This run uses the IHP SG13G2 PDK with a modified .lib file. The gates' delay, capacitance and power values were changed, so the results differ from those of the original IHP SG13G2. The other PDK files (.lef, .gds, wire RC) are unchanged.

[src/rtl/mc_ctrl_pkg.sv]
// mc_ctrl_pkg: shared encodings for the multi-cycle MIPS-subset controller.
//   - opcode / funct field constants (IR[31:26] / IR[5:0])
//   - ALUOp codes driven to the datapath ALU
//   - controller state codes (exported on mc_ctrl.state)
//   - instruction class and the strobe bundle used inside mc_ctrl
// Optional feature macro: CTRL_ILLEGAL_TRAP_EN (see mc_ctrl.sv).
package mc_ctrl_pkg;

   // opcodes
   localparam logic [5:0] OP_R     = 6'h00;
   localparam logic [5:0] OP_J     = 6'h02;
   localparam logic [5:0] OP_JAL   = 6'h03;
   localparam logic [5:0] OP_BEQ   = 6'h04;
   localparam logic [5:0] OP_BNE   = 6'h05;
   localparam logic [5:0] OP_ADDI  = 6'h08;
   localparam logic [5:0] OP_ADDIU = 6'h09;
   localparam logic [5:0] OP_SLTI  = 6'h0A;
   localparam logic [5:0] OP_SLTIU = 6'h0B;
   localparam logic [5:0] OP_ANDI  = 6'h0C;
   localparam logic [5:0] OP_ORI   = 6'h0D;
   localparam logic [5:0] OP_XORI  = 6'h0E;
   localparam logic [5:0] OP_LUI   = 6'h0F;
   localparam logic [5:0] OP_LW    = 6'h23;
   localparam logic [5:0] OP_SW    = 6'h2B;

   // R-type funct codes
   localparam logic [5:0] FN_SLL  = 6'h00;
   localparam logic [5:0] FN_SRL  = 6'h02;
   localparam logic [5:0] FN_SRA  = 6'h03;
   localparam logic [5:0] FN_SLLV = 6'h04;
   localparam logic [5:0] FN_SRLV = 6'h06;
   localparam logic [5:0] FN_SRAV = 6'h07;
   localparam logic [5:0] FN_JR   = 6'h08;
   localparam logic [5:0] FN_ADD  = 6'h20;
   localparam logic [5:0] FN_ADDU = 6'h21;
   localparam logic [5:0] FN_SUB  = 6'h22;
   localparam logic [5:0] FN_SUBU = 6'h23;
   localparam logic [5:0] FN_AND  = 6'h24;
   localparam logic [5:0] FN_OR   = 6'h25;
   localparam logic [5:0] FN_XOR  = 6'h26;
   localparam logic [5:0] FN_NOR  = 6'h27;
   localparam logic [5:0] FN_SLT  = 6'h2A;
   localparam logic [5:0] FN_SLTU = 6'h2B;

   typedef enum logic [3:0] {
      ALU_ADD  = 4'd0,  ALU_SUB  = 4'd1,  ALU_AND  = 4'd2,  ALU_OR   = 4'd3,
      ALU_XOR  = 4'd4,  ALU_NOR  = 4'd5,  ALU_SLT  = 4'd6,  ALU_SLTU = 4'd7,
      ALU_SLL  = 4'd8,  ALU_SRL  = 4'd9,  ALU_SRA  = 4'd10, ALU_SLLV = 4'd11,
      ALU_SRLV = 4'd12, ALU_SRAV = 4'd13, ALU_LUI  = 4'd14
   } alu_op_e;

   // Codes 5/6 are never entered on purpose; 7 is TRAP when enabled.
   typedef enum logic [2:0] {
      ST_FETCH  = 3'd0,
      ST_DECODE = 3'd1,
      ST_EXEC   = 3'd2,
      ST_MEM    = 3'd3,
      ST_WB     = 3'd4,
      ST_TRAP   = 3'd7
   } state_e;

   typedef enum logic [2:0] {
      CL_RTYPE, CL_JR, CL_IMM, CL_LDST, CL_BRANCH, CL_JUMP, CL_JAL, CL_ILLEGAL
   } instr_class_e;

   // Every datapath strobe; mc_ctrl clears this to zero before decoding.
   typedef struct packed {
      alu_op_e    alu_op;
      logic       mem_read;
      logic       mem_write;
      logic       ir_write;
      logic       reg_dst;
      logic       reg_write;
      logic       alu_src_a;
      logic [1:0] alu_src_b;
      logic       mem_to_reg;
      logic       pc_write;
      logic       pc_write_cond;
      logic [1:0] pc_source;
      logic       iord;
      logic       sign_ext;
      logic       save_pc;
      logic       jr;
      logic       save_old_pc;
   } ctrl_t;

   // funct_ok / imm_ok come from mc_alu_dec so legality lives in one table.
   function automatic instr_class_e classify(input logic [5:0] opcode,
                                             input logic [5:0] funct,
                                             input logic       funct_ok,
                                             input logic       imm_ok);
      instr_class_e cls;
      cls = CL_ILLEGAL;
      if (opcode == OP_R) begin
         if (funct == FN_JR)  cls = CL_JR;
         else if (funct_ok)   cls = CL_RTYPE;
      end else if (imm_ok) begin
         cls = CL_IMM;
      end else begin
         case (opcode)
            OP_LW, OP_SW:   cls = CL_LDST;
            OP_BEQ, OP_BNE: cls = CL_BRANCH;
            OP_J:           cls = CL_JUMP;
            OP_JAL:         cls = CL_JAL;
            default:        cls = CL_ILLEGAL;
         endcase
      end
      return cls;
   endfunction

endpackage

[src/rtl/mc_ctrl_alu_dec.sv]
// mc_alu_dec: opcode/funct -> ALUOp decoder.
// Ports:
//   opcode   in  6  IR[31:26]
//   funct    in  6  IR[5:0]
//   alu_op   out 4  ALU operation for R-type (from funct) or immediate ALU
//                   (from opcode); ADD for everything else
//   funct_ok out 1  R-type funct is a known ALU op (JR is not counted)
//   imm_ok   out 1  opcode is an immediate ALU instruction
module mc_alu_dec
   import mc_ctrl_pkg::*;
(
   input  logic [5:0] opcode,
   input  logic [5:0] funct,
   output alu_op_e    alu_op,
   output logic       funct_ok,
   output logic       imm_ok
);

   always_comb begin
      alu_op   = ALU_ADD;
      funct_ok = 1'b0;
      imm_ok   = 1'b0;
      if (opcode == OP_R) begin
         funct_ok = 1'b1;
         case (funct)
            FN_SLL:           alu_op = ALU_SLL;
            FN_SRL:           alu_op = ALU_SRL;
            FN_SRA:           alu_op = ALU_SRA;
            FN_SLLV:          alu_op = ALU_SLLV;
            FN_SRLV:          alu_op = ALU_SRLV;
            FN_SRAV:          alu_op = ALU_SRAV;
            FN_ADD, FN_ADDU:  alu_op = ALU_ADD;
            FN_SUB, FN_SUBU:  alu_op = ALU_SUB;
            FN_AND:           alu_op = ALU_AND;
            FN_OR:            alu_op = ALU_OR;
            FN_XOR:           alu_op = ALU_XOR;
            FN_NOR:           alu_op = ALU_NOR;
            FN_SLT:           alu_op = ALU_SLT;
            FN_SLTU:          alu_op = ALU_SLTU;
            default:          funct_ok = 1'b0;
         endcase
      end else begin
         imm_ok = 1'b1;
         case (opcode)
            OP_ADDI, OP_ADDIU: alu_op = ALU_ADD;
            OP_SLTI:           alu_op = ALU_SLT;
            OP_SLTIU:          alu_op = ALU_SLTU;
            OP_ANDI:           alu_op = ALU_AND;
            OP_ORI:            alu_op = ALU_OR;
            OP_XORI:           alu_op = ALU_XOR;
            OP_LUI:            alu_op = ALU_LUI;
            default:           imm_ok = 1'b0;
         endcase
      end
   end

endmodule

[src/rtl/mc_ctrl.sv]
// mc_ctrl: multi-cycle MIPS-subset control unit.
// Sequences FETCH -> DECODE -> EXEC -> [MEM] -> [WB] and drives the datapath
// strobes as a pure combinational decode of (state, opcode, funct). Only the
// state register is sequential.
// Ports:
//   clk, rst            clock (rising edge), asynchronous active-high reset
//   opcode, funct       IR[31:26], IR[5:0]
//   ALUOp .. SaveOldPC  datapath strobes (see port list)
//   state               current state, for debug
// Optional feature: define CTRL_ILLEGAL_TRAP_EN to send unknown instructions
// to TRAP (state 7), which holds with all strobes low until rst. Without it,
// unknown instructions are NOPs and state 7 falls back to FETCH.
module mc_ctrl
   import mc_ctrl_pkg::*;
(
   input  logic       clk,
   input  logic       rst,
   input  logic [5:0] opcode,
   input  logic [5:0] funct,
   output logic [3:0] ALUOp,
   output logic       MemRead,
   output logic       MemWrite,
   output logic       IRWrite,
   output logic       RegDst,
   output logic       RegWrite,
   output logic       ALUSrcA,
   output logic [1:0] ALUSrcB,
   output logic       MemtoReg,
   output logic       PCWrite,
   output logic       PCWriteCond,
   output logic [1:0] PCSource,
   output logic       IorD,
   output logic       SignExtend,
   output logic       SavePC,
   output logic       JR,
   output logic       SaveOldPC,
   output logic [2:0] state
);

   state_e       cur, nxt;
   ctrl_t        ctl;
   alu_op_e      dec_op;
   logic         funct_ok, imm_ok;
   instr_class_e cls;

   mc_alu_dec u_alu_dec (
      .opcode   (opcode),
      .funct    (funct),
      .alu_op   (dec_op),
      .funct_ok (funct_ok),
      .imm_ok   (imm_ok)
   );

   assign cls = classify(opcode, funct, funct_ok, imm_ok);

   always_ff @(posedge clk or posedge rst) begin
      if (rst) cur <= ST_FETCH;
      else     cur <= nxt;
   end

   always_comb begin
      ctl = '0;
      nxt = ST_FETCH;
      case (cur)
         ST_FETCH: begin
            ctl.mem_read  = 1'b1;
            ctl.ir_write  = 1'b1;
            ctl.alu_src_b = 2'b01;
            ctl.alu_op    = ALU_ADD;
            ctl.pc_write  = 1'b1;
            nxt           = ST_DECODE;
         end
         ST_DECODE: begin
            // PC + (imm << 2): branch target parked in ALUOut
            ctl.alu_src_b   = 2'b11;
            ctl.alu_op      = ALU_ADD;
            ctl.sign_ext    = 1'b1;
            ctl.save_old_pc = (opcode == OP_JAL);
            nxt             = ST_EXEC;
         end
         ST_EXEC: begin
            case (cls)
               CL_RTYPE: begin
                  ctl.alu_src_a = 1'b1;
                  ctl.alu_src_b = 2'b00;
                  ctl.alu_op    = dec_op;
                  nxt           = ST_WB;
               end
               CL_JR: begin
                  ctl.jr       = 1'b1;
                  ctl.pc_write = 1'b1;
               end
               CL_IMM: begin
                  ctl.alu_src_a = 1'b1;
                  ctl.alu_src_b = 2'b10;
                  ctl.alu_op    = dec_op;
                  // logical immediates are zero-extended
                  ctl.sign_ext  = !(opcode inside {OP_ANDI, OP_ORI, OP_XORI});
                  nxt           = ST_WB;
               end
               CL_LDST: begin
                  ctl.alu_src_a = 1'b1;
                  ctl.alu_src_b = 2'b10;
                  ctl.sign_ext  = 1'b1;
                  ctl.alu_op    = ALU_ADD;
                  nxt           = ST_MEM;
               end
               CL_BRANCH: begin
                  // ALU zero/non-zero qualifies PCWriteCond in the datapath
                  ctl.alu_src_a     = 1'b1;
                  ctl.alu_src_b     = 2'b00;
                  ctl.alu_op        = ALU_SUB;
                  ctl.pc_write_cond = 1'b1;
                  ctl.pc_source     = 2'b01;
               end
               CL_JUMP: begin
                  ctl.pc_write  = 1'b1;
                  ctl.pc_source = 2'b10;
               end
               CL_JAL: begin
                  ctl.pc_write  = 1'b1;
                  ctl.pc_source = 2'b10;
                  ctl.save_pc   = 1'b1;
                  ctl.reg_write = 1'b1;
               end
               default: begin
`ifdef CTRL_ILLEGAL_TRAP_EN
                  nxt = ST_TRAP;
`else
                  nxt = ST_FETCH;
`endif
               end
            endcase
         end
         ST_MEM: begin
            // keep recomputing the address so ALUOut stays valid
            ctl.iord      = 1'b1;
            ctl.alu_src_a = 1'b1;
            ctl.alu_src_b = 2'b10;
            ctl.sign_ext  = 1'b1;
            ctl.alu_op    = ALU_ADD;
            if (opcode == OP_LW) begin
               ctl.mem_read = 1'b1;
               nxt          = ST_WB;
            end else if (opcode == OP_SW) begin
               ctl.mem_write = 1'b1;
            end
         end
         ST_WB: begin
            if (opcode == OP_LW) begin
               ctl.reg_write  = 1'b1;
               ctl.mem_to_reg = 1'b1;
            end else if (cls == CL_RTYPE) begin
               ctl.reg_write = 1'b1;
               ctl.reg_dst   = 1'b1;
            end else if (cls == CL_IMM) begin
               ctl.reg_write = 1'b1;
            end
         end
`ifdef CTRL_ILLEGAL_TRAP_EN
         ST_TRAP: nxt = ST_TRAP;
`endif
         default: nxt = ST_FETCH;
      endcase
   end

   assign ALUOp       = ctl.alu_op;
   assign MemRead     = ctl.mem_read;
   assign MemWrite    = ctl.mem_write;
   assign IRWrite     = ctl.ir_write;
   assign RegDst      = ctl.reg_dst;
   assign RegWrite    = ctl.reg_write;
   assign ALUSrcA     = ctl.alu_src_a;
   assign ALUSrcB     = ctl.alu_src_b;
   assign MemtoReg    = ctl.mem_to_reg;
   assign PCWrite     = ctl.pc_write;
   assign PCWriteCond = ctl.pc_write_cond;
   assign PCSource    = ctl.pc_source;
   assign IorD        = ctl.iord;
   assign SignExtend  = ctl.sign_ext;
   assign SavePC      = ctl.save_pc;
   assign JR          = ctl.jr;
   assign SaveOldPC   = ctl.save_old_pc;
   assign state       = cur;

endmodule

[config.mk]
export PLATFORM = ihp-sg13g2
export DESIGN_NAME = mc_ctrl
export DESIGN_NICKNAME = d
export VERILOG_FILES = /design/src/rtl/mc_ctrl_pkg.sv /design/src/rtl/mc_ctrl_alu_dec.sv /design/src/rtl/mc_ctrl.sv
export SDC_FILE = /design/constraint.sdc
export NUM_CORES = 1
export LEC_CHECK = 0
export BUFFER_PORTS_ARGS = -buffer_cell sg13g2_buf_2
export CAP_MARGIN = 10
export CORE_AREA = 20 20 83 86
export CTS_BUF_LIST = sg13g2_buf_4 sg13g2_buf_8
export DETAILED_ROUTE_END_ITERATION = 7
export DIE_AREA = 0 0 103 106
export HOLD_SLACK_MARGIN = 0.08
export LIB_FILES = /design/modified/sg13g2_stdcell_typ_1p20V_25C.lib
export PLACE_DENSITY = 0.59
export SETUP_SLACK_MARGIN = 0.4
export SLEW_MARGIN = 20
export SYNTH_ARGS = -nofsm -noshare
export SYNTH_HDL_FRONTEND = slang
export SYNTH_SLANG_ARGS = --single-unit
[constraint.sdc]
create_clock -name clk -period 1.5 [get_ports clk]
set_input_delay 0.3 -clock clk [delete_from_list [all_inputs] [get_ports clk]]
set_output_delay 0.3 -clock clk [all_outputs]
set_load 0.1 [all_outputs]
[ihp-sg13g2_excerpts/config.mk]
# From ihp-sg13g2/config.mk (excerpt)
# The design's config.mk overrides what is set with ?=.
export DONT_USE_CELLS += \
sg13g2_lgcp_1 \
sg13g2_sighold \
sg13g2_slgcp_1 \
sg13g2_dfrbp_2
export IO_PLACER_V ?= Metal2
export IO_PLACER_H ?= Metal3
export CORE_MARGIN ?= 17.5
export PLACE_DENSITY ?= 0.65
export MIN_ROUTING_LAYER    ?= Metal2
export MAX_ROUTING_LAYER    ?= Metal5
[ihp-sg13g2_excerpts/tech.lef]
# From ihp-sg13g2/lef/sg13g2_tech.lef (excerpt)
LAYER Metal1
  TYPE ROUTING ;
  DIRECTION HORIZONTAL ;
  PITCH 0.42 ;
  WIDTH 0.16 ;
END Metal1
LAYER Metal2
  TYPE ROUTING ;
  DIRECTION VERTICAL ;
  PITCH 0.48 ;
  WIDTH 0.20 ;
END Metal2
LAYER Metal3
  TYPE ROUTING ;
  DIRECTION HORIZONTAL ;
  PITCH 0.42 ;
  WIDTH 0.20 ;
END Metal3
LAYER Metal4
  TYPE ROUTING ;
  DIRECTION VERTICAL ;
  PITCH 0.48 ;
  WIDTH 0.20 ;
END Metal4
LAYER Metal5
  TYPE ROUTING ;
  DIRECTION HORIZONTAL ;
  PITCH 0.42 ;
  WIDTH 0.20 ;
END Metal5
# From ihp-sg13g2/lef/sg13g2_stdcell.lef (excerpt)
SITE CoreSite
  CLASS CORE ;
  SIZE 0.48 BY 3.78 ;
END CoreSite
[ihp-sg13g2_excerpts/setRC.tcl]
# From ihp-sg13g2/setRC.tcl (excerpt)
# Resistance in kohm and capacitance in pF, per um of wire. Final timing uses extracted values instead.
set_layer_rc -layer Metal2 -resistance 2.53519E-03 -capacitance 1.69121E-04
set_layer_rc -layer Metal3 -resistance 1.54329E-03 -capacitance 1.82832E-04
set_layer_rc -layer Metal4 -resistance 6.31424E-04 -capacitance 1.66454E-04
set_layer_rc -layer Metal5 -resistance 6.84051E-04 -capacitance 8.57431E-05
set_wire_rc -signal -resistance 2.07259E-03 -capacitance 1.73072E-04
set_wire_rc -clock -resistance 2.48603E-03 -capacitance 1.44812E-04
[ihp-sg13g2_excerpts/modified/cells.lib]
/* modified .lib (not the original values) */
/* An excerpt, not the whole library; the values are the modified ones that the flow read. It holds,
   for a selection of cell families, the type with the most instances after synthesis (run 1). Some
   cells of the worst setup path after layout (run 1) are included. Some of that path's arcs have
   their delay table, with only the index points near the path's slews and loads. Further tables are
   examples, with their first few index points only. Everything else is left out. */
/* /design/modified/sg13g2_stdcell_typ_1p20V_25C.lib (modified) */
library (sg13g2_stdcell_typ_1p20V_25C) {
  delay_model : table_lookup;
  capacitive_load_unit (1,pf);
  leakage_power_unit : "1pW";
  time_unit : "1ns";
  voltage_unit : "1V";
  nom_voltage : 1.2;
  power_lut_template (POWER_7x7ds1) {
    variable_1 : input_transition_time;
    variable_2 : total_output_net_capacitance;
  }
  lu_table_template (TIMING_DELAY_7x7ds1) {
    variable_1 : input_net_transition;
    variable_2 : total_output_net_capacitance;
  }
  power_lut_template (passive_POWER_7x1ds1) {
    variable_1 : input_transition_time;
  }
  cell (sg13g2_a21oi_1) {
    area : 9.072;
    cell_leakage_power : 121.346;
    pin (Y) {
      direction : "output";
      function : "!((A1*A2)+B1)";
      timing () {
        related_pin : "A1";
        timing_sense : negative_unate;
        timing_type : combinational;
        cell_rise (TIMING_DELAY_7x7ds1) {
          index_1 ("0.0186, 0.0966, 0.174");
          index_2 ("0.001, 0.0234, 0.039");
          values ( \
            "0.0478484, 0.182277, 0.274111", \
            "0.0741008, 0.215385, 0.307651", \
            "0.0884713, 0.243221, 0.336661" \
          );
        }
      }
      internal_power () {
        related_pin : "B1";
        rise_power (POWER_7x7ds1) {
          index_1 ("0.0186, 0.0966");
          index_2 ("0.001, 0.0234");
          values ( \
            "0.00156539, 0.00187772", \
            "0.0015239, 0.00170401" \
          );
        }
      }
    }
    pin (A1) {
      direction : "input";
      capacitance : 0.0029235;
    }
    pin (A2) {
      direction : "input";
      capacitance : 0.00295801;
    }
    pin (B1) {
      direction : "input";
      capacitance : 0.00279194;
    }
  }
  cell (sg13g2_and2_1) {
    area : 9.072;
    cell_leakage_power : 111.464;
    pin (X) {
      direction : "output";
      function : "(A*B)";
      timing () {
        related_pin : "A";
        timing_sense : positive_unate;
        timing_type : combinational;
        cell_rise (TIMING_DELAY_7x7ds1) {
          index_1 ("0.0186, 0.0966, 0.174");
          index_2 ("0.001, 0.0234, 0.039");
          values ( \
            "0.0855238, 0.174256, 0.230633", \
            "0.127048, 0.217036, 0.273315", \
            "0.154298, 0.245352, 0.301922" \
          );
        }
      }
    }
    pin (A) {
      direction : "input";
      capacitance : 0.00292394;
    }
    pin (B) {
      direction : "input";
      capacitance : 0.00291654;
    }
  }
  cell (sg13g2_buf_1) {
    area : 7.2576;
    pin (X) {
      direction : "output";
      function : "A";
      timing () {
        related_pin : "A";
        timing_sense : positive_unate;
        timing_type : combinational;
        cell_rise (TIMING_DELAY_7x7ds1) {
          index_1 ("0.0966, 0.174, 0.3294");
          index_2 ("0.001, 0.0234");
          values ( \
            "0.0896122, 0.161166", \
            "0.112091, 0.184441", \
            "0.143541, 0.21892" \
          );
        }
      }
    }
    pin (A) {
      direction : "input";
      capacitance : 0.00181071;
    }
  }
  cell (sg13g2_buf_2) {
    area : 9.072;
    cell_leakage_power : 186.991;
    pin (X) {
      direction : "output";
      function : "A";
    }
    pin (A) {
      direction : "input";
      capacitance : 0.00209541;
    }
  }
  cell (sg13g2_buf_8) {
    area : 23.5872;
    pin (X) {
      direction : "output";
      function : "A";
      timing () {
        related_pin : "A";
        timing_sense : positive_unate;
        timing_type : combinational;
        cell_rise (TIMING_DELAY_7x7ds1) {
          index_1 ("0.174, 0.3294");
          index_2 ("0.001, 0.1872");
          values ( \
            "0.127738, 0.209796", \
            "0.166152, 0.25303" \
          );
        }
      }
    }
    pin (A) {
      direction : "input";
      capacitance : 0.00685262;
    }
  }
  cell (sg13g2_dfrbpq_1) {
    area : 48.9888;
    cell_leakage_power : 362.466;
    pin (Q) {
      direction : "output";
      function : "IQ";
    }
    pin (CLK) {
      direction : "input";
      capacitance : 0.00310204;
      internal_power () {
        rise_power (passive_POWER_7x1ds1) {
          index_1 ("0.0186, 0.0966, 0.174");
          values ( \
            "0.00872697, 0.0084218, 0.00844265" \
          );
        }
      }
    }
    pin (D) {
      direction : "input";
      capacitance : 0.00158997;
    }
    pin (RESET_B) {
      direction : "input";
      capacitance : 0.00569706;
    }
    ff (IQ,IQN) {
      clear : "RESET_B'";
      clocked_on : "CLK";
      next_state : "D";
    }
  }
  cell (sg13g2_dfrbpq_2) {
    area : 50.8032;
    pin (Q) {
      direction : "output";
      function : "IQ";
      timing () {
        related_pin : "CLK";
        timing_sense : non_unate;
        timing_type : rising_edge;
        cell_rise (TIMING_DELAY_7x7ds1) {
          index_1 ("0.0186, 0.0966");
          index_2 ("0.001, 0.0468");
          values ( \
            "0.259592, 0.37083", \
            "0.317793, 0.429017" \
          );
        }
      }
    }
    pin (CLK) {
      direction : "input";
      capacitance : 0.00311255;
    }
    pin (D) {
      direction : "input";
      capacitance : 0.00159407;
    }
    pin (RESET_B) {
      direction : "input";
      capacitance : 0.00574641;
    }
    ff (IQ,IQN) {
      clear : "RESET_B'";
      clocked_on : "CLK";
      next_state : "D";
    }
  }
  cell (sg13g2_inv_1) {
    area : 5.4432;
    cell_leakage_power : 61.7431;
    pin (Y) {
      direction : "output";
      function : "!(A)";
      timing () {
        related_pin : "A";
        timing_sense : negative_unate;
        timing_type : combinational;
        cell_rise (TIMING_DELAY_7x7ds1) {
          index_1 ("0.0186, 0.0966, 0.174");
          index_2 ("0.001, 0.0234, 0.039");
          values ( \
            "0.0376334, 0.155361, 0.234491", \
            "0.0728951, 0.233104, 0.315386", \
            "0.0905105, 0.294685, 0.386564" \
          );
        }
      }
    }
    pin (A) {
      direction : "input";
      capacitance : 0.00249468;
    }
  }
  cell (sg13g2_mux2_1) {
    area : 18.144;
    cell_leakage_power : 211.852;
    pin (X) {
      direction : "output";
      function : "(!S*A0)+(S*A1)";
      timing () {
        related_pin : "A0";
        timing_sense : positive_unate;
        timing_type : combinational;
        cell_rise (TIMING_DELAY_7x7ds1) {
          index_1 ("0.0186, 0.0966");
          index_2 ("0.001, 0.0234, 0.039");
          values ( \
            "0.113533, 0.215019, 0.278809", \
            "0.164568, 0.266532, 0.330461" \
          );
        }
      }
    }
    pin (A0) {
      direction : "input";
      capacitance : 0.00278055;
    }
    pin (A1) {
      direction : "input";
      capacitance : 0.00288461;
    }
    pin (S) {
      direction : "input";
      capacitance : 0.00505031;
    }
  }
  cell (sg13g2_nand2_1) {
    area : 7.2576;
    cell_leakage_power : 101.557;
    pin (Y) {
      direction : "output";
      function : "!(A*B)";
    }
    pin (A) {
      direction : "input";
      capacitance : 0.00305909;
    }
    pin (B) {
      direction : "input";
      capacitance : 0.00315681;
    }
  }
  cell (sg13g2_nand4_1) {
    area : 10.8864;
    pin (Y) {
      direction : "output";
      function : "!(A*B*C*D)";
      timing () {
        related_pin : "A";
        timing_sense : negative_unate;
        timing_type : combinational;
        cell_fall (TIMING_DELAY_7x7ds1) {
          index_1 ("0.0186, 0.0966, 0.174");
          index_2 ("0.001, 0.0234, 0.039");
          values ( \
            "0.0577136, 0.238572, 0.362302", \
            "0.0841166, 0.272196, 0.39639", \
            "0.10272, 0.305772, 0.430748" \
          );
        }
      }
    }
    pin (A) {
      direction : "input";
      capacitance : 0.00304329;
    }
    pin (B) {
      direction : "input";
      capacitance : 0.00319096;
    }
    pin (C) {
      direction : "input";
      capacitance : 0.00321081;
    }
    pin (D) {
      direction : "input";
      capacitance : 0.0031793;
    }
  }
  cell (sg13g2_nor2_1) {
    area : 7.2576;
    cell_leakage_power : 74.6312;
    pin (Y) {
      direction : "output";
      function : "!(A+B)";
    }
    pin (A) {
      direction : "input";
      capacitance : 0.00273661;
    }
    pin (B) {
      direction : "input";
      capacitance : 0.00262715;
    }
  }
  cell (sg13g2_nor2b_2) {
    area : 12.7008;
    pin (Y) {
      direction : "output";
      function : "!(A+!B_N)";
      timing () {
        related_pin : "B_N";
        timing_sense : positive_unate;
        timing_type : combinational;
        cell_rise (TIMING_DELAY_7x7ds1) {
          index_1 ("0.0186, 0.0966");
          index_2 ("0.001, 0.0468");
          values ( \
            "0.120193, 0.327392", \
            "0.178374, 0.385754" \
          );
        }
      }
    }
    pin (A) {
      direction : "input";
      capacitance : 0.00510449;
    }
    pin (B_N) {
      direction : "input";
      capacitance : 0.00241242;
    }
  }
  cell (sg13g2_o21ai_1) {
    area : 9.072;
    cell_leakage_power : 100.046;
    pin (Y) {
      direction : "output";
      function : "!((A1+A2)*B1)";
      timing () {
        related_pin : "A2";
        timing_sense : negative_unate;
        timing_type : combinational;
        cell_rise (TIMING_DELAY_7x7ds1) {
          index_1 ("0.0966, 0.174, 0.3294");
          index_2 ("0.001, 0.0234, 0.039");
          values ( \
            "0.12833, 0.367908, 0.525185", \
            "0.158471, 0.418721, 0.576637", \
            "0.201956, 0.513178, 0.680401" \
          );
        }
      }
      internal_power () {
        related_pin : "B1";
        rise_power (POWER_7x7ds1) {
          index_1 ("0.0186, 0.0966, 0.174");
          index_2 ("0.001, 0.0234");
          values ( \
            "0.00127734, 0.0016647", \
            "0.00116167, 0.00148667", \
            "0.0012735, 0.00137757" \
          );
        }
      }
    }
    pin (A1) {
      direction : "input";
      capacitance : 0.00306811;
    }
    pin (A2) {
      direction : "input";
      capacitance : 0.00303995;
    }
    pin (B1) {
      direction : "input";
      capacitance : 0.00292076;
    }
  }
  cell (sg13g2_or2_1) {
    area : 9.072;
    cell_leakage_power : 74.6817;
    pin (X) {
      direction : "output";
      function : "(A+B)";
      timing () {
        related_pin : "A";
        timing_sense : positive_unate;
        timing_type : combinational;
        cell_rise (TIMING_DELAY_7x7ds1) {
          index_1 ("0.0186, 0.0966, 0.174");
          index_2 ("0.001, 0.0234, 0.039");
          values ( \
            "0.0738404, 0.160267, 0.217164", \
            "0.122525, 0.209637, 0.266603", \
            "0.153921, 0.242172, 0.299085" \
          );
        }
      }
    }
    pin (A) {
      direction : "input";
      capacitance : 0.00246875;
    }
    pin (B) {
      direction : "input";
      capacitance : 0.00229712;
    }
  }
}
# results with the modified .lib
# After elaboration in Yosys (flattened, before gate mapping)

Index checks and enable logic that the tools add are counted.

Flip-flop bits (word level): 3
Bits of input ports: 14
Output and inout port bits: 25

Eq/ne operators: 40
Mux-type cells: 46
Reductions and logical operators: 17

Operator list:

| operator             | count |
|---|---|
| $eq A6 B6 Y1 const B | 12 |
| $eq A6 B4 Y1 const B | 9 |
| $pmux W4 S13         | 1 |
| $eq A6 B3 Y1 const B | 5 |
| $eq A6 B2 Y1 const B | 4 |
| $pmux W3 S4          | 2 |
| $pmux W4 S6          | 1 |
| $mux W1              | 22 |
| $mux W3              | 6 |
| $reduce_or A16 Y1    | 1 |
| $reduce_or A2 Y1     | 8 |
| $eq A3 B2 Y1 const B | 4 |
| $eq A3 B3 Y1 const B | 4 |
| $logic_not A6 Y1     | 2 |
| $pmux W1 S2          | 6 |
| $pmux W3 S2          | 2 |
| $mux W4              | 2 |
| $pmux W2 S4          | 1 |
| $pmux W4 S2          | 1 |
| $reduce_or A8 Y1     | 1 |
| $eq A3 B1 Y1 const B | 2 |
| $logic_not A3 Y1     | 2 |
| $pmux W2 S2          | 1 |
| $reduce_bool A3 Y1   | 1 |
| 3 further kinds      | 3 |

# Depth between registers and ports, before layout

Gate-level depths: netlist (run 1).

Depth in word-level cells: 12
Gate-level depth with buffers: 6
Gate-level depth less buffers: 5

# Cells and area by module

A second synthesis (run 1) with hierarchy kept.

Cell total of the unflattened synthesis: 127
Area, all modules: 1344.4 µm²

By module, submodules not included:

| module     | instances | cells an instance | area an instance (µm²) | sequential area each (µm²) |
|---|---|---|---|---|
| mc_ctrl    | 1         | 87                | 963.4                  | 147.0 |
| mc_alu_dec | 1         | 40                | 380.9                  | 0.0 |

# Worst setup path before layout (run 1)

OpenSTA, ideal clock, no wires.

Path kind: flip-flop to output port
From: register cur[2], in the netlist state[2]
To: output RegWrite
Data arrival time: 3387 ps
Data required time: 1200 ps
Slack: -2187 ps
Cell stages (with the launch flop): 6
Cells stage by stage: dfrbpq_1 buf_1 nand2_1 nor3_1 a21oi_1 o21ai_1

Longest elaborated chain between the ends: 2
Elaborated cells between the ends (all ways): 3

RTL lines:

| item                                                | RTL line      | source |
|---|---|---|
| from (decl)                                         | mc_ctrl.sv:40 | `state_e cur, nxt;` |
| from (signal assigned)                              | mc_ctrl.sv:58 | `else cur <= nxt;` |
| $eq A3 B3 Y1 / $eq A3 B2 Y1 (equally long branches) | mc_ctrl.sv:64 | `case (cur)` |
| $pmux W1 S2 (*)                                     | mc_ctrl.sv:64 |  |
| to (decl)                                           | mc_ctrl.sv:25 | `output logic RegWrite,` |

Every way passes the cells marked *; elsewhere a longest branch is shown, timed or not.

# Worst setup path in the final report (run 1)

From: register cur[1], in the netlist state[1]
To: output ALUSrcA

Longest elaborated chain between the ends: 2
Elaborated cells between the ends (all ways): 3

RTL lines:

| item            | RTL line      | source |
|---|---|---|
| $eq A3 B2 Y1    | mc_ctrl.sv:64 |  |
| $pmux W1 S2 (*) | mc_ctrl.sv:64 |  |
| to (decl)       | mc_ctrl.sv:26 | `output logic ALUSrcA,` |

Marked as above.

# The excerpt's cells in the synthesized netlist (run 1)

Instances and area:

| cell type        | count | total area (µm²) |
|---|---|---|
| a21oi_1          | 13    | 117.9 |
| nor2_1           | 12    | 87.1 |
| o21ai_1          | 11    | 99.8 |
| nand2_1          | 10    | 72.6 |
| inv_1            | 8     | 43.5 |
| and2_1           | 6     | 54.4 |
| dfrbpq_1         | 3     | 147.0 |
| nand4_1          | 3     | 32.7 |
| buf_2            | 3     | 27.2 |
| buf_1            | 3     | 21.8 |
| nor2b_2          | 2     | 25.4 |
| or2_1            | 2     | 18.1 |
| buf_8            | 1     | 23.6 |
| mux2_1           | 1     | 18.1 |
| other types (14) | 32    | 344.7 |
| all cells        | 110   | 1134.0 |

# Worst setup path after layout (run 1), arc by arc

Extracted parasitics: loads include the wires, and delays are computed at the effective capacitance, not at the whole load.

Path kind: flip-flop to output port
Clock arrival at the launching flip-flop: 0.1661 ns

Arc by arc:

| cell type | timing arc | transitions  | input wire delay (ns) | input transition (ns) | load (pF) | arc delay (ns) | output arrival (ns) |
|---|---|---|---|---|---|---|---|
| dfrbpq_2  | CLK -> Q   | rise -> rise | 0.0000                | 0.0316                | 0.0082    | 0.2866         | 0.4527 |
| nor2b_2   | B_N -> Y   | rise -> rise | 0.0001                | 0.0489                | 0.0074    | 0.1716         | 0.6244 |
| nor2b_2   | B_N -> Y   | rise -> rise | 0.0000                | 0.0802                | 0.0195    | 0.2498         | 0.8742 |
| buf_1     | A -> X     | rise -> rise | 0.0005                | 0.1532                | 0.0058    | 0.1214         | 0.9961 |
| nand4_1   | A -> Y     | rise -> fall | 0.0001                | 0.0404                | 0.0107    | 0.1439         | 1.1401 |
| o21ai_1   | A2 -> Y    | fall -> rise | 0.0001                | 0.1538                | 0.0099    | 0.2518         | 1.3920 |
| buf_8     | A -> X     | rise -> rise | 0.0001                | 0.2090                | 0.1033    | 0.1812         | 1.5733 |

Data arrival time: 1.5747 ns
Data required time: 1.2000 ns
Slack: -0.3747 ns

# results with the modified .lib
==> summary.md, run 1 <==
| Metric | Value |
|---|---|
| Status | `complete, but fails checks` |
| Failing checks | `setup timing` |
| HP Class | `primary input to asynchronous set/reset pin` |
| Number of synthesized register bits | `3` |
| Pwr Density | `507 nW/um^2` |
| Sequential Power Share | `0.080` |
| Share of post-route cells with drive strength above 1 | `0.535` |
| Max incr delay on CP | `0.29 ns` |
| Final hold vios | `0` |
| R2r startpoint | `state[0]` |
| Worst Clk Skew | `approximately 0.0021 ns` |
| Via density | `5.86` |
| Syn Std Cell Area | `about 1100 um^2` |
| XOR/XNOR Fraction of Synth Area | `0` |
| Synthesis warning total | `1` |
| Slew Limit Headroom | `0.901` |
| Leakage dissipation | `82.8 nW` |
| Critical Path Slowest Stage Cell | `dfrbpq_2` |
| RSZ-0062 raised after global routing | `true` |
| Internal Power | `0.000758 W` |
| Site row count | `16` |
| Cts hold-fix bufs | `0` |
| Pins over their fanout limit | `0` |
| Initial antenna violation count | `0` |
| Max reg flops | `3` |
| Initial drt markers | `74` |
| N_diodes | `0` |
| Tapcell count | `0` |
| Clk sink count | `3` |
| Number of nets in the layout | `241` |
| Wire length of the first global-routing pass | `7.06 mm` |
| Dpl hpwl | `3.35 mm` |
| Synthesized net count | `approximately 120` |
| CTS clk-pin slew, worst paths | `0.03 ns` |
| Max Clk Rate | `533 MHz` |
| Final instance area | `3200 um^2` |
| Peak VDD IR | `2.76 mV` |
| Post-synthesis simple-gate area fraction | `0.539` |
| Period utilisation layout | `1.25` |
| CP Data Arrival Time | `1.57 ns` |
| Metal3 global-route usage | `0.0816` |
| CTS buffer count | `3` |
| Via Count | `around 1300` |
| CTS tree | `built` |
| Post-synthesis compound-gate area fraction | `0.213` |
| Initial Utilization | `0.300` |
| Largest net degree at the start of global routing | `8` |
| I/O Buffers | `38` |
| Setup CP Type | `flop to output pin` |
| CTS H-tree depth | `1` |
| Post-DP Area | `1940 um^2` |
| Metal4 GRT Util | `0` |
| Post-Route WL | `6.25 mm` |
| I/O pins | `39` |
| # fillers | `132` |
| Gr ovfl total | `0` |
| TNS Setup | `-3.92 ns` |
| Synth Instances | `110` |
| Clock latency on the worst-skew pair | `0.17 ns` |
| Startpoint types | `flop` |
| Vias in the first global route | `about 1100` |
| Logic gate share of total power | `0.857` |
| Required @ worst endpoint | `between 1 and 1.5 ns` |
| Synth cell types | `28` |
| DRC viols | `0` |
| Syn-to-layout area delta | `182%` |
| Root buf cell | `buf_4` |
| Wire length per cell | `27.6 um` |
| Largest family of logic cells by synthesized area | `simple AND/OR/NAND/NOR gates` |
| Most used cell, CP | `nor2b_2` |
| DRT Pass-1 Iters | `4` |
| Max-cap violation count | `0` |
| Metal2 Use GR | `0.167` |
| Fin. max-slew vios | `0` |
| Post-synthesis sequential area ratio | `0.130` |
| NetSw | `0.000861 W` |
| Max FO, Critical Path | `3` |
| Die X | `~100 um` |
| Die area | `10900 um^2` |
| Clk buf depth | `2` |
| Most crowded layer after global routing | `Metal2` |
| Post-synthesis mux area share | `0.0160` |
| Total chip power | `0.00162 W` |
| Placer Congestion | `0.523` |
| Post-route minimum period | `1.87 ns` |
| Crit. Startpoint | `state[1]` |
| Clk pwr share | `0.063` |
| CP Capture Type | `output pin` |
| Least-Margin Pin Slew | `0.247 ns` |
| Antenna Violating Nets Remaining | `0` |
| Cell Chain, Critical Path | `nor2b_2 > nor2b_2 > buf_1 > nand4_1 > o21ai_1 > buf_8` |
| Die Ht | `approximately 110 um` |
| Synth Area per Inst | `10.3 um^2` |
| Final setup viols | `20` |
| Gr usage total | `0.0590` |
| Core Box Area | `~3800 um^2` |
| Switching fraction of total power | `0.532` |
| Final worst slack | `-0.375 ns` |
==> layout make-up <==
cell class              count  area [um^2]  share of cell area
repair buffers            119         1900               0.595
multi-input cells          92         1010               0.316
flip-flops and latches      3          152              0.0477
inverters                   8         74.4              0.0233
clock buffers               4         58.1              0.0182
==> routing by layer <==
| layer | up-vias | routed length, um |
|---|---|---|
| Metal5 | - | 0 |
| Metal4 | 0 | 518 |
| Metal3 | 64 | 2280 |
| Metal2 | 644 | 3450 |
| Metal1 | 617 | - |
==> metrics by stage <==
| step | cells | util | worst slack (ns) | hold WS, ns |
|---|---|---|---|---|
| floorplan | 110 | - | -1.46 | 0.544 |
| global placement | 201 | 0.515 | -0.239 | 0.603 |
| detailed placement | 201 | 0.515 | -0.238 | 0.607 |
| CTS | 215 | 0.730 | -0.282 | 0.548 |
| global route | 226 | 0.847 | -0.468 | 0.596 |
| finish | 226 | 0.847 | -0.375 | 0.583 |
==> cell usage in the layout, fill, tap and decap left out, types with 6 or more instances in the layout <==
cell / instances
nor2_2: 6
buf_16: 10
a21oi_1: 7
nor2_1: 6
buf_1: 48
o21ai_1: 11
buf_4: 6
buf_2: 22
nor3_2: 6
a21oi_2: 6
buf_8: 37
==> worst max-delay path, delay by kind of cell, from the launching register on <==
kind                   cells  cell delay (ns)
and+or+nand+nor            3             0.56
DFF                        1             0.29
buffers and inverters      2             0.30
AOI/OAI and AO/OA          1             0.25
==> cells by family (layout without fill, tap and decap cells) <==
| group | after synthesis | after routing |
|---|---|---|
| buffers and inverters | 15 | 131 |
| and+or+nand+nor | 65 | 65 |
| muxes | 1 | 1 |
| DFF | 3 | 3 |
| AOI/OAI and AO/OA | 26 | 26 |
==> power by group through the flow <==
stage                     clock [W]  combinational (W)  sequential, W
after floorplan                   0           0.000572       0.000229
after global placement            0           0.000847       0.000127
after detailed placement          0           0.000855       0.000128
after CTS                  0.000100            0.00114       0.000126
after global routing       0.000107            0.00144       0.000131
final                      0.000102            0.00139       0.000129
==> repair_timing <==
action,in CTS,in global routing
pin swaps,17,16
resized for setup,85,46
endpoints found under the setup margin,27,26
setup buffers,10,11
==> synthesized netlist by cell type <==
cell type	count	share of area
a21oi_1	13	0.10
nor2_1	12	0.077
o21ai_1	11	0.088
nand2_1	10	0.064
nor3_1	10	0.080
inv_1	8	0.038
and2_1	6	0.048
nand2b_1	4	0.032
nor2b_1	4	0.032
buf_1	3	0.019
buf_2	3	0.024
dfrbpq_1	3	0.13
nand3_1	3	0.024
nand4_1	3	0.029
and4_1	2	0.026
nor2b_2	2	0.022
or2_1	2	0.016
a21o_1	1	0.011
a22oi_1	1	0.0096
and2_2	1	0.0096
buf_8	1	0.021
mux2_1	1	0.016
nand2b_2	1	0.013
nor3_2	1	0.014
nor4_1	1	0.0096
nor4_2	1	0.019
or3_1	1	0.011
or4_1	1	0.013
==> path summary, 6_finish.rpt <==
check | end | slack, ns | cells past startpoint
max | ALUSrcA | -0.37 | 6
min | state[1] | 0.58 | 2
max reg2reg | state[2] | 0.07 | 8
min reg2reg | state[1] | 0.60 | 2
max in group asynchronous | state[0] | 0.88 | 2
min in group clk | state[1] | 0.60 | 2
No activity file was read; power rests on OpenSTA's default activity.
==> run 2, diff against run 1 <==
Settings changed: CTS_CLUSTER_SIZE from default to 6, GPL_TIMING_DRIVEN from default to 0.
# results with the modified .lib
==> summary.md, run 2 (synthesized netlist as in run 1, its figures left out) <==
| Metric | Value |
|---|---|
| Fin. max-slew vios | `0 (unchanged)` |
| Wire length of the first global-routing pass | `7.01 mm (-0.72%)` |
| Via Count | `1151 (-13%)` |
| Root buf cell | `buf_4` |
| CTS clk-pin slew, worst paths | `0.03 ns (about the same)` |
| Critical Path End | `ALUSrcA` |
| Critical Path Slowest Stage Cell | `dfrbpq_2` |
| Gr usage total | `0.0581 (-0.000867)` |
| Worst Clk Skew | `0.00362 ns (+0.00154 ns)` |
| CP Capture Type | `output pin` |
| Post-Route WL | `5.58 mm (-11%)` |
| Gr ovfl total | `0 (unchanged)` |
| Vias in the first global route | `1033 (-8.0%)` |
| Clock latency on the worst-skew pair | `0.17 ns (about the same)` |
| Required @ worst endpoint | `1.20 ns (about the same)` |
| R2R Path End | `state[2]` |
| Placer Congestion | `0.511 (-2.3%)` |
| Crit. Startpoint | `state[1]` |
| Setup CP Type | `flop to output pin` |
| Max Clk Rate | `554 MHz (+3.8%)` |
| Most crowded layer after global routing | `Metal2` |
| Clk sink count | `3 (unchanged)` |
| Initial antenna violation count | `0 (unchanged)` |
| CTS tree | `built` |
| N_diodes | `0 (unchanged)` |
| CP Data Arrival Time | `1.51 ns (-0.06 ns)` |
| Status | `complete, but fails checks` |
| Multi-input logic area | `996 um^2 (-1.3%)` |
| Metal2 Use GR | `0.165 (-0.00276)` |
| R2r startpoint | `state[0]` |
| Most used cell, CP | `nor2b_2` |
| Tapcell count | `0 (unchanged)` |
| Most frequent cells in the layout | `27 x buf_1, 25 x buf_8, 19 x buf_2` |
| Site row count | `16 (unchanged)` |
| # fillers | `134 (+1.5%)` |
| Core Box Area | `3770 um^2 (unchanged)` |
| HP Class | `primary input to flop` |
| Final setup viols | `22 (+10%)` |
| Cell Chain, Critical Path | `nor2b_2 > nor2b_2 > nand4_1 > o21ai_1 > buf_8` |
| Dpl hpwl | `2.90 mm (-13%)` |
| Number of nets in the layout | `211 (-12%)` |
| Die X | `103 um (unchanged)` |
| Metal4 GRT Util | `0.00322 (+0.00322)` |
| Failing checks | `setup timing` |
| Syn-to-layout area delta | `160%` |
| Max-cap violation count | `0 (unchanged)` |
| Max incr delay on CP | `0.30 ns (about the same)` |
| Peak VDD IR | `3.75 mV (+36%)` |
| CTS buffer count | `3 (unchanged)` |
| Reg area | `152 um^2 (unchanged)` |
| DRT Pass-1 Iters | `4 (unchanged)` |
| Die Ht | `106 um (unchanged)` |
| Least-Margin Pin Slew | `0.238 ns (-0.00888 ns)` |
| Share of post-route cells with drive strength above 1 | `0.556 (+0.0207)` |
| Pwr Density | `580 nW/um^2 (+15%)` |
| R2r setup slk | `0 ns (-0.07 ns)` |
| Reg2Reg Depth | `9 (+1)` |
| Pre-CTS setup slack | `-0.385 ns (-0.146 ns)` |
| Hold slack | `0.474 ns (-0.109 ns)` |
| Largest net degree at the start of global routing | `9 (+1)` |
| Initial drt markers | `116 (+57%)` |
| Leakage dissipation | `90.9 nW (+9.8%)` |
| Clk buf depth | `2 (unchanged)` |
| Max reg flops | `3 (unchanged)` |
| Slew Limit Headroom | `0.905 (+0.00354)` |
| Metal3 global-route usage | `0.0783 (-0.00329)` |
| Most common cell after layout, fill and taps aside | `buf_1` |
| Startpoint types | `flop` |
| Max FO, Critical Path | `3 (unchanged)` |
| Antenna Violating Nets Remaining | `0 (unchanged)` |
| Die area | `10900 um^2 (unchanged)` |
| Final worst slack | `-0.306 ns (+0.0690 ns)` |
| I/O Buffers | `33 (-13%)` |
| Via density | `5.87 (+0.16%)` |
| DRC viols | `0 (unchanged)` |
| I/O pins | `39 (unchanged)` |
| TNS Setup | `-3.66 ns (+0.266 ns)` |
| Cts hold-fix bufs | `0 (unchanged)` |
| Period utilisation layout | `1.20 (-0.0460)` |
| Post-route minimum period | `1.81 ns (-0.0690 ns)` |
| Initial Utilization | `0.300 (unchanged)` |
| Pins over their fanout limit | `0 (unchanged)` |
| Final hold vios | `0 (unchanged)` |
| Wire length per cell | `28.5 um (+3.0%)` |
| CTS H-tree depth | `1 (unchanged)` |
| RSZ-0062 raised after global routing | `true` |
==> run 2: metrics by stage <==
stage / instance area, um^2 / total power, W / cells / util
3_3_place_gp: 1580 / 0.000930 / 143 / 0.418
6_report: 2950 / 0.00171 / 196 / 0.782
2_1_floorplan: 1280 / 0.000801 / 110 / -
3_5_place_dp: 1590 / 0.000934 / 145 / 0.422
4_1_cts: 2700 / 0.00153 / 183 / 0.714
5_1_grt: 2950 / 0.00177 / 196 / 0.782
==> run 2: timing repair <==
item | CTS | global route
pin swaps | 19 | 14
gates resized for setup | 93 | 22
endpoints found under the setup margin | 25 | 27
setup buffers | 34 | 13
==> run 2: layout make-up <==
class	instances	share of cell area
Buffer	7	0.0559
Clock buffer	4	0.0197
Inverter	8	0.0215
Multi-Input combinational cell	92	0.337
Sequential cell	3	0.0516
Timing Repair Buffer	82	0.514
==> run 2: worst min path at each step <==
stage	startpoint	to	slack, ns	cells after the start
floorplan	opcode[4]	state[1]	0.54	3
global placement	state[2]	state[1]	0.48	2
detailed placement	state[2]	state[1]	0.48	2
CTS	opcode[4]	state[1]	0.46	4
global route	opcode[4]	state[1]	0.51	4
finish	opcode[4]	state[1]	0.47	4
==> run 2: worst max-delay path: cells and delay by family, from the launching register on <==
| kind | cells | cell delay (ns) |
|---|---|---|
| buffers and inverters | 1 | 0.19 |
| AO/OA/AOI/OAI | 1 | 0.27 |
| AND/OR/NAND/NOR | 3 | 0.59 |
| flip-flops | 1 | 0.30 |
==> run 2: metal layers <==
layer	share of wire	vias up	wire, um
Metal1	-	553	-
Metal2	0.54	539	3020
Metal3	0.38	59	2100
Metal4	0.083	0	461
Metal5	0	-	0
==> run 2: power by group <==
part	switching, W	total (W)	internal (W)
clock network	0.0000304	0.000103	0.0000723
logic	0.000828	0.00148	0.000651
registers	0.0000127	0.000131	0.000118
==> run 3, diff against run 2 <==
Settings changed: CORE_AREA 20 20 83 86 to 24 24 87 90, DIE_AREA 0 0 103 106 to 0 0 111 114.
# results with the modified .lib
==> summary.md, run 3 (synthesized netlist as in run 1, its figures left out) <==
| Metric | Value |
|---|---|
| Leakage dissipation | `93.7 nW (+3.1%)` |
| Least-Margin Pin Slew | `0.248 ns (+0.0100 ns)` |
| Post-DP Area | `1590 um^2 (unchanged)` |
| Clock latency on the worst-skew pair | `0.17 ns (about the same)` |
| Root buf cell | `buf_4` |
| Die area | `12700 um^2 (+16%)` |
| Clk pwr share | `0.068 (+0.008)` |
| HP Class | `primary input to flop` |
| Most used cell, CP | `nor2b_2` |
| Die Ht | `114 um (+7.5%)` |
| Initial Utilization | `0.298 (-0.00229)` |
| DRT Pass-1 Iters | `4 (unchanged)` |
| Top Family by Delay on Critical Path | `simple AND/OR/NAND/NOR gates` |
| Final instance area | `2620 um^2 (-11%)` |
| Failing checks | `setup timing` |
| I/O pins | `39 (unchanged)` |
| Slew Limit Headroom | `0.901 (-0.00399)` |
| Multi-input logic area | `985 um^2 (-1.1%)` |
| Required @ worst endpoint | `1.20 ns (about the same)` |
| Logic gate share of total power | `0.842 (-0.022)` |
| Post-route minimum period | `1.79 ns (-0.0168 ns)` |
| Gr ovfl total | `0 (unchanged)` |
| CTS H-tree depth | `1 (unchanged)` |
| Tapcell count | `0 (unchanged)` |
| R2r setup slk | `0.06 ns (+0.06 ns)` |
| CTS buffer count | `3 (unchanged)` |
| Most frequent cells in the layout | `28 x buf_8, 23 x buf_1, 14 x buf_2` |
| Cell Chain, Critical Path | `nor2b_2 > nor2b_2 > nand4_1 > nor3_2 > or3_2 > buf_8` |
| Syn-to-layout area delta | `131%` |
| Final hold vios | `0 (unchanged)` |
| Most common cell after layout, fill and taps aside | `buf_8` |
| Max Clk Rate | `559 MHz (+0.94%)` |
| Reg area | `152 um^2 (unchanged)` |
| Antenna Violating Nets Remaining | `0 (unchanged)` |
| Pwr Density | `560 nW/um^2 (-3.5%)` |
| Final worst slack | `-0.289 ns (+0.0168 ns)` |
| Peak VDD IR | `3.07 mV (-18%)` |
| Pins over their fanout limit | `0 (unchanged)` |
| CP Data Arrival Time | `1.49 ns (-0.02 ns)` |
| N_diodes | `0 (unchanged)` |
| Wire length of the first global-routing pass | `6.93 mm (-1.2%)` |
| Initial antenna violation count | `0 (unchanged)` |
| Setup CP Type | `flop to output pin` |
| Via Count | `1028 (-11%)` |
| Cts hold-fix bufs | `0 (unchanged)` |
| Via density | `5.62 (-4.3%)` |
| Critical Path Slowest Stage Cell | `dfrbpq_2` |
| Max-cap violation count | `0 (unchanged)` |
| Internal Power | `0.000668 W (-21%)` |
| Hold slack | `0.444 ns (-0.0298 ns)` |
| DRC viols | `0 (unchanged)` |
| Final setup viols | `18 (-18%)` |
| Share of post-route cells with drive strength above 1 | `0.530 (-0.0261)` |
| Clk sink count | `3 (unchanged)` |
| Sequential Power Share | `0.089 (+0.013)` |
| Number of nets in the layout | `198 (-6.2%)` |
| Die X | `111 um (+7.8%)` |
| CTS clk-pin slew, worst paths | `0.03 ns (about the same)` |
| NetSw | `0.000797 W (-8.4%)` |
| Largest net degree at the start of global routing | `9 (unchanged)` |
| Dpl hpwl | `3.13 mm (+7.9%)` |
| Site row count | `16 (unchanged)` |
| Max reg flops | `3 (unchanged)` |
| Max FO, Critical Path | `3 (unchanged)` |
| Placer Congestion | `0.530 (+3.7%)` |
| I/O Buffers | `33 (unchanged)` |
| Clk buf depth | `2 (unchanged)` |
| Worst Clk Skew | `0.00256 ns (-0.00106 ns)` |
| CTS tree | `built` |
| Wire length per cell | `24.9 um (-12%)` |
| Max incr delay on CP | `0.29 ns (about the same)` |
| Fin. max-slew vios | `0 (unchanged)` |
| RSZ-0062 raised after global routing | `true` |
| Status | `complete, but fails checks` |
| Vias in the first global route | `996 (-3.6%)` |
| Switching fraction of total power | `0.544 (+0.0357)` |
| Initial drt markers | `69 (-41%)` |
| Period utilisation layout | `1.19 (-0.0112)` |
| Core Box Area | `3800 um^2 (+0.77%)` |
| CP Capture Type | `output pin` |
| Gr usage total | `0.0492 (-0.00887)` |
| CP Buf/Inv Count | `1 (unchanged)` |
| Startpoint types | `flop` |
| # fillers | `182 (+36%)` |
| Post-Route WL | `4.56 mm (-18%)` |
## run 3: changes by cell type in the layout (fill, tap and decap cells not counted), sizes merged
cell  before  now
buf       93   80
## run 3: worst register-to-register path, stage by stage (launching register included)
cell	delay (ns)
dfrbpq_2	0.29
nor2b_2	0.19
buf_1	0.10
buf_1	0.08
buf_2	0.09
nand2b_1	0.08
buf_2	0.11
buf_8	0.09
buf_1	0.07
o21ai_1	0.12
## run 3: routing by layer
| metal | part of all wire | routed length, um | track usage |
|---|---|---|---|
| Metal5 | 0 | 0 | 0 |
| Metal4 | 0.017 | 79 | 0 |
| Metal2 | 0.57 | 2590 | 0.137 |
| Metal3 | 0.41 | 1890 | 0.0693 |
## run 3: area by class of cell
class | count | share of cell area
plain buffers | 7 | 0.0485
clock buffers | 4 | 0.0222
inverters | 8 | 0.0236
multi-input cells | 92 | 0.376
flip-flops and latches | 3 | 0.0582
repair buffers | 69 | 0.471
## run 3: power groups by stage
stage          registers [W]  logic (W)  clock network, W
2_1_floorplan       0.000229   0.000572                 0
3_3_place_gp        0.000149   0.000785                 0
3_5_place_dp        0.000150   0.000791                 0
4_1_cts             0.000132    0.00109          0.000101
5_1_grt             0.000132    0.00130          0.000106
6_report            0.000131    0.00123         0.0000999
## run 3: through the flow
| step | setup WS (ns) | utilization | power [W] | TNS, ns | std cells |
|---|---|---|---|---|---|
| 6_report | -0.289 | 0.688 | 0.00147 | -3.53 | 183 |
| 5_1_grt | -0.410 | 0.688 | 0.00153 | -5.23 | 183 |
| 4_1_cts | -0.256 | 0.625 | 0.00132 | -2.26 | 175 |
| 3_5_place_dp | -0.392 | 0.418 | 0.000941 | -4.45 | 145 |
| 3_3_place_gp | -0.378 | 0.415 | 0.000933 | -4.22 | 143 |
| 2_1_floorplan | -1.46 | - | 0.000801 | -12.46 | 110 |
## run 3: what timing repair did
item | 4_1_cts | 5_1_grt
setup buffers | 26 | 8
pin swaps | 17 | 10
resized for setup | 75 | 19
endpoints found under the setup margin | 24 | 27
## run 3: path summary, 6_finish.rpt
path	end	depth (start not counted)	start
hold / removal	state[1]	4	opcode[4]
max in group asynchronous	state[0]	2	rst
setup / recovery	PCWrite	6	state[1]
setup reg to reg	state[2]	9	state[1]
hold reg to reg	state[1]	2	state[2]
min in group asynchronous	state[2]	2	rst
